`config.mk`:
```
export PLATFORM = ihp-sg13g2
export DESIGN_NAME = bcd_counter_n
export DESIGN_NICKNAME = d
export VERILOG_FILES = /design/src/rtl/bcd_counter_n.sv
export SDC_FILE = /design/constraint.sdc
export NUM_CORES = 1
export LEC_CHECK = 0
export BUFFER_PORTS_ARGS = -buffer_cell sg13g2_buf_1
export CORE_MARGIN = 30
export CORE_UTILIZATION = 44
export CTS_CLUSTER_DIAMETER = 60
export CTS_CLUSTER_SIZE = 5
export DETAILED_ROUTE_END_ITERATION = 12
export GPL_ROUTABILITY_DRIVEN = 0
export PLACE_DENSITY = 0.69
export SLEW_MARGIN = 10
export SYNTH_ARGS = -nofsm -noshare
export SYNTH_HDL_FRONTEND = slang
export SYNTH_SLANG_ARGS = --single-unit
```
`constraint.sdc`:
```
create_clock -name clk -period 1.4 [get_ports clk]
set_input_delay 0.21 -clock clk [delete_from_list [all_inputs] [get_ports clk]]
set_output_delay 0.21 -clock clk [all_outputs]
set_load 0.1 [all_outputs]
```
`src/rtl/bcd_counter_n.sv`:
```
// Multi-digit BCD up/down counter with cascade ci/tc, wrap/saturate mode and clamped loads.
// Optional match comparator enabled by defining BCD_COUNTER_MATCH_EN.
module bcd_counter_n #(
    parameter int unsigned DIGITS = 4,
    parameter bit          WRAP   = 1'b1
) (
    input  logic                  clk,
    input  logic                  clr,
    input  logic                  enable,
    input  logic                  load,
    input  logic                  up,
    input  logic                  ci,
    input  logic [4*DIGITS-1:0]   d,
`ifdef BCD_COUNTER_MATCH_EN
    input  logic [4*DIGITS-1:0]   match_val,
    output logic                  match,
`endif
    output logic [4*DIGITS-1:0]   q,
    output logic                  co,
    output logic                  tc,
    output logic                  load_err
);

    localparam int unsigned W = 4 * DIGITS;

    logic [W-1:0] q_r;
    logic [W-1:0] q_nxt;
    logic [W-1:0] q_step;
    logic [W-1:0] d_clamp;
    logic         any_bad;
    logic         all9;
    logic         all0;
    logic         term;
    logic         count_c;
    logic         load_c;
    logic         co_r;
    logic         load_err_r;

    // Clamp each loaded nibble to 9 and classify the current value.
    always_comb begin
        d_clamp = '0;
        any_bad = 1'b0;
        all9    = 1'b1;
        all0    = 1'b1;
        for (int i = 0; i < DIGITS; i++) begin
            if (d[4*i +: 4] > 4'd9) begin
                d_clamp[4*i +: 4] = 4'd9;
                any_bad           = 1'b1;
            end else begin
                d_clamp[4*i +: 4] = d[4*i +: 4];
            end
            if (q_r[4*i +: 4] != 4'd9) all9 = 1'b0;
            if (q_r[4*i +: 4] != 4'd0) all0 = 1'b0;
        end
    end

    // Ripple one step through the digits; a digit moves only while all lower digits rolled over.
    always_comb begin
        logic carry;
        q_step = q_r;
        carry  = 1'b1;
        for (int i = 0; i < DIGITS; i++) begin
            if (carry) begin
                if (up) begin
                    carry             = (q_r[4*i +: 4] == 4'd9);
                    q_step[4*i +: 4]  = carry ? 4'd0 : q_r[4*i +: 4] + 4'd1;
                end else begin
                    carry             = (q_r[4*i +: 4] == 4'd0);
                    q_step[4*i +: 4]  = carry ? 4'd9 : q_r[4*i +: 4] - 4'd1;
                end
            end
        end
    end

    always_comb begin
        term    = up ? all9 : all0;
        load_c  = enable & load;
        count_c = enable & ci & ~load;
        q_nxt   = q_r;
        if (load_c) begin
            q_nxt = d_clamp;
        end else if (count_c && !(term && !WRAP)) begin
            q_nxt = q_step;
        end
    end

    always_ff @(posedge clk or negedge clr) begin
        if (!clr) begin
            q_r        <= '0;
            co_r       <= 1'b0;
            load_err_r <= 1'b0;
        end else begin
            q_r        <= q_nxt;
            co_r       <= count_c & term;
            load_err_r <= load_c ? any_bad : load_err_r;
        end
    end

`ifdef BCD_COUNTER_MATCH_EN
    // Compare against the value q takes at this edge so match lines up with q.
    always_ff @(posedge clk or negedge clr) begin
        if (!clr) begin
            match <= 1'b0;
        end else begin
            match <= (q_nxt == match_val);
        end
    end
`endif

    assign q        = q_r;
    assign co       = co_r;
    assign load_err = load_err_r;
    assign tc       = count_c & term;

endmodule

```
==> results.cfg, run 1 <==
[timing]
fmax_mhz = 736.3
final.min_clock_period_ns = 1.358
finalMaxSlewViolations = 0
grt_setup_unrepaired = yes
finalHoldViolations = 0
finClkSkew_ns = 0.003915
worst_pin_slew_ns = 0.4366
finalCritPeriodShare = 0.9701
final-setup-viol-count = 0
relSlewSlack = 0.8259
tns_ns = 0
drv_fanout = 0

[critical_path]
critical_path_arrival_ns = 1.15
r2r_slack_ns = 0.19
critPathCaptureType = output port
worstSetupStartpointType = register
critPathMaxFanout = 7
crit_required_ns = 1.19
criticalPathCategory = register to output port

[synthesis]
synthCells = 228
synth_area_um2 = 3005
synth_top_area_cell = dfrbpq_1
ys.flop_type = dfrbpq_1
synth_cell_types = 33
synthTopCellsByArea = dfrbpq_1 (29%), o21ai_1 (9.4%), nor3_1 (4.5%)
yosysSeqAreaShare = 0.2935
synth.top_cell.area_share = 0.2935
ys_warn_count = 1
syn_nets = 250
postSynthAreaPerCell_um2 = 13.18
ys_ff_latch = 18

[cells_and_area]
n_fill_cell = 411
multi_input_area_um2 = 1911
mostFrequentLayoutCells = buf_1 (69), o21ai_1 (31), nor2_1 (15), dfrbpq_2 (15), nor3_1 (14)
nets = 310
final_layout_size_suffix_gt1_frac = 0.1146
final-seq-area_um2 = 909.0
fin_area_um2 = 3493
syn_to_final_growth_pct = 16.24
final_util = 0.5361
num_antenna_cells = 0
final_common_cell = buf_1

[routing]
drt-total-wl_um = 7032
ant_nets = 0
via_count = 1771
vias_per_cell = 6.149
drt-initial-drc-count = 92
drc_errors = 0
drt_first_pass_iters = 4
wire_per_inst_um = 24.42

[pwr]
power_frac_seq = 0.431
swShare = 0.4063
ir_drop_mv = 6.431
comb_power_share = 0.444
p_int_mw = 1.232
power.share.clock = 0.125
leakagePower_nw = 197.8
p_switching_uw = 842.9
pwr_density_cell_nw_per_um2 = 594.0

[floorplan]
die_w_um = 142.6
core_area_um2 = 6516
die_area_um2 = 20340
ios = 41
nWellTaps = 0
die_h_um = 142.6
rows = 21
start_util = 0.4612

[global_route]
overflow = 0
grtUsageTotal = 0.04787
antenna_found_initial = 0
grt_max_degree = 9
grt_pass1_vias = 1792
grt_pass1_wl_um = 10870

[cts]
clk_latency_ns = 0.19
cts_root_buf = buf_4
clockBufferDepth = 2
numClockSinks = 18
path_clk_slew_ns = 0.04
holdBufCountCts = 0
cts_buffers = 5
tritoncts = built
cts_max_level = 2

[flow_run]
cap_violations = 0

[placement]
dp_hpwl_um = 5752
port_buffers = 40
placed_area_um2 = 3391

[status]
run_status = finished clean

[worst_hold_path]
hp-class = primary input to register
[state kept, by name (all words and copies together) (netlist names)]
name      flops
co            1
load_err      1
q            16
[final timing paths]
check | from | end | cells past startpoint
min in group asynchronous | clr | q[8] | 1
worst max register to register | q[9] | q[14] | 6
worst min register to register | load_err | load_err | 1
worst max-delay path | q[5] | tc | 5
max in group asynchronous | clr | q[14] | 2
worst min-delay path | d[6] | q[6] | 3
[per-stage QoR]
step	instances	setup slack [ns]	hold slack, ns	total power [mW]
global placement	279	0.1046	0.3091	1.821
detailed placement	279	0.05058	0.3110	1.823
global route	288	-0.01878	0.2081	2.184
CTS	286	0.003231	0.1926	2.086
floorplan	228	-0.2391	0.3056	1.705
finish	288	0.04184	0.2036	2.075
[cells in the mapped netlist, types with 7 or more instances]
cell,n
nand2_1,8
and2_1,7
nor2_1,15
nand2b_1,9
nor3_1,15
nor2b_1,14
a21oi_1,12
a221oi_1,8
xnor2_1,9
a22oi_1,11
buf_1,13
inv_1,7
o21ai_1,31
nand3_1,10
dfrbpq_1,18
[worst max-delay path, cell delays in order, from the launching register on]
cell      delay [ns]
dfrbpq_2        0.22
or4_1           0.25
nor4_2          0.10
a22oi_1         0.10
nor3_2          0.13
buf_8           0.15
[power groups by stage]
| stage | Combinational, mW | Clock, mW | Sequential [mW] |
|---|---|---|---|
| floorplan | 0.505 | 0 | 1.20 |
| global placement | 0.919 | 0 | 0.902 |
| detailed placement | 0.924 | 0 | 0.899 |
| CTS | 0.926 | 0.267 | 0.892 |
| global route | 0.996 | 0.284 | 0.904 |
| finish | 0.922 | 0.260 | 0.893 |
[final cells by class]
cell class                 instances  area share
multi-input combinational        183      0.5470
sequential                        18      0.2603
timing repair buffer              73      0.1579
clock buffer                       5     0.02078
inverter                           7     0.01091
clock inverter                     2    0.003117
[routing by layer]
layer / vias to the layer above / GRT usage / wire length (µm)
Metal1: 950 / - / -
Metal2: 800 / 0.1182 / 3702
Metal3: 21 / 0.07770 / 3205
Metal4: 0 / 0 / 123
Metal5: - / 0 / 0
[what timing repair did]
item,in CTS,in global routing
endpoints found under the hold margin,0,0
gates resized for setup,0,1
setup endpoints to repair,0,1
setup buffers,0,2
[cells by family (layout without fill, tap and decap cells)]
| kind of cell | after synthesis | count (layout) | share of synthesized area |
|---|---|---|---|
| XOR/XNOR | 10 | 10 | 0.04832 |
| buffers and inverters | 27 | 87 | 0.07912 |
| AND/OR/NAND/NOR | 99 | 99 | 0.3086 |
| flip-flops | 18 | 18 | 0.2935 |
| multiplexers | 6 | 6 | 0.03684 |
| AO/OA/AOI/OAI | 68 | 68 | 0.2336 |
(Power assumes the default switching activity.)
==> run 2, diff against run 1 <==
clock period = 1.3 ns   (was 1.4 ns; I/O delays follow)
==> results.cfg, run 2 (synthesized netlist as in run 1, its figures left out) <==
[critical_path]
critical_path_arrival_ns = 1.15
cp-startpoint = q[7]
criticalPathCategory = register to output port
r2r-start = q[4]
critPathMaxFanout = 5
critPathCaptureType = output port
worstSetupStartpointType = register
crit_required_ns = 1.11

[timing]
drv_fanout = 0
worst_pin_slew_ns = 0.4274
grt_setup_unrepaired = yes
finalCritPeriodShare = 1.036
finalHoldViolations = 0
final-setup-viol-count = 1
tns_ns = -0.04699
finalMaxSlewViolations = 0
finClkSkew_ns = 0.002779
final.min_clock_period_ns = 1.347
setup_ws_ns = -0.04699
fmax_mhz = 742.4
fin_hold_ws_ns = 0.1872
relSlewSlack = 0.8295

[floorplan]
die_area_um2 = 20340
ios = 41
die_w_um = 142.6
core_area_um2 = 6516
die_h_um = 142.6
rows = 21
start_util = 0.4612
nWellTaps = 0

[placement]
dp_hpwl_um = 5779
dp_slack_ns = 0.02639
placedCellCount = 288
port_buffers = 40

[routing]
wire_per_inst_um = 23.49
drc_errors = 0
drt-total-wl_um = 7164
dr_wl_metal3_um = 3199
vias_per_cell = 5.990
metal4_length_um = 90
metal2Wirelength_um = 3873
drt_first_pass_iters = 4
drt-initial-drc-count = 120
via_count = 1827
ant_nets = 0

[worst_hold_path]
min-delay-start = d[6]
hp-class = primary input to register

[pwr]
total_power_mw = 2.288
pwr_density_cell_nw_per_um2 = 626.5
leakagePower_nw = 191.0
ir_drop_mv = 7.731

[cts]
clockBufferDepth = 2
clk_latency_ns = 0.19
path_clk_slew_ns = 0.04
cts_root_buf = buf_4
numClockSinks = 18
holdBufCountCts = 0
cts_buffers = 5
cts_max_level = 2
tritoncts = built

[global_route]
grt_pass1_vias = 1874
antenna_found_initial = 0
grt_max_degree = 9
grt_pass1_wl_um = 11050
overflow = 0
grtUsageTotal = 0.04762

[cells_and_area]
nets = 326
largest_reg_flops = 16
final_layout_size_suffix_gt1_frac = 0.1541
syn_to_final_growth_pct = 21.56
n_fill_cell = 401
stdcell_count = 305
num_antenna_cells = 0
mostFrequentLayoutCells = buf_1 (74), o21ai_1 (31), dfrbpq_2 (16)
final_common_cell = buf_1

[flow_run]
cap_violations = 0

[status]
run_status = finished, violations left
violations = negative setup slack
## run 2: cell count changes in the layout (fill, tap and decap cells not counted), sizes merged
| cell | previous run | this run |
|---|---|---|
| buf | 78 | 95 |
## run 2: stage by stage
step                instance area [µm²]  utilization
CTS                                3607       0.5536
global placement                   3485       0.5349
detailed placement                 3485       0.5349
global route                       3652       0.5606
finish                             3652       0.5606
floorplan                          3155            -
## run 2: repair_timing
| action | 4_1_cts | 5_1_grt |
|---|---|---|
| endpoints found under the setup margin | 1 | 2 |
| pin swaps | 1 | 3 |
| setup buffers | 4 | 5 |
| resized for setup | 0 | 2 |
## run 2: area by class of cell
class                   instances  area (µm²)  share of cell area
flip-flops and latches         18       910.8              0.2494
inverters                       7       38.10             0.01043
clock buffers                   6       79.83             0.02186
clock inverters                 2       10.89            0.002981
multi-input cells             183        1918              0.5251
repair buffers                 89       694.9              0.1903
## run 2: path summary, 6_finish.rpt
kind | slack (ns) | end | depth (start not counted)
max | -0.05 | tc | 5
min | 0.19 | q[6] | 3
max reg2reg | 0.11 | q[14] | 7
min reg2reg | 0.32 | load_err | 1
max in group asynchronous | 0.74 | q[7] | 2
min in group asynchronous | 0.25 | q[0] | 1
## run 2: worst max-delay path: stages (launching register included)
cell,delay [ns]
dfrbpq_2,0.20
or4_1,0.24
nor4_2,0.11
a22oi_1,0.12
nor3_2,0.15
buf_8,0.14
## run 2: report_power, final
| part | switching (mW) | total [mW] | internal [mW] |
|---|---|---|---|
| combinational | 0.704 | 1.03 | 0.329 |
| clock | 0.135 | 0.290 | 0.155 |
| sequential | 0.0813 | 0.965 | 0.884 |
| total | 0.920 | 2.29 | 1.37 |
## run 2: metal layers
layer | global-route usage | vias to the layer above | share of wire
Metal2 | 0.1178 | 811 | 0.54
Metal1 | - | 989 | -
Metal5 | 0 | - | 0
Metal3 | 0.07717 | 27 | 0.45
Metal4 | 0 | 0 | 0.013
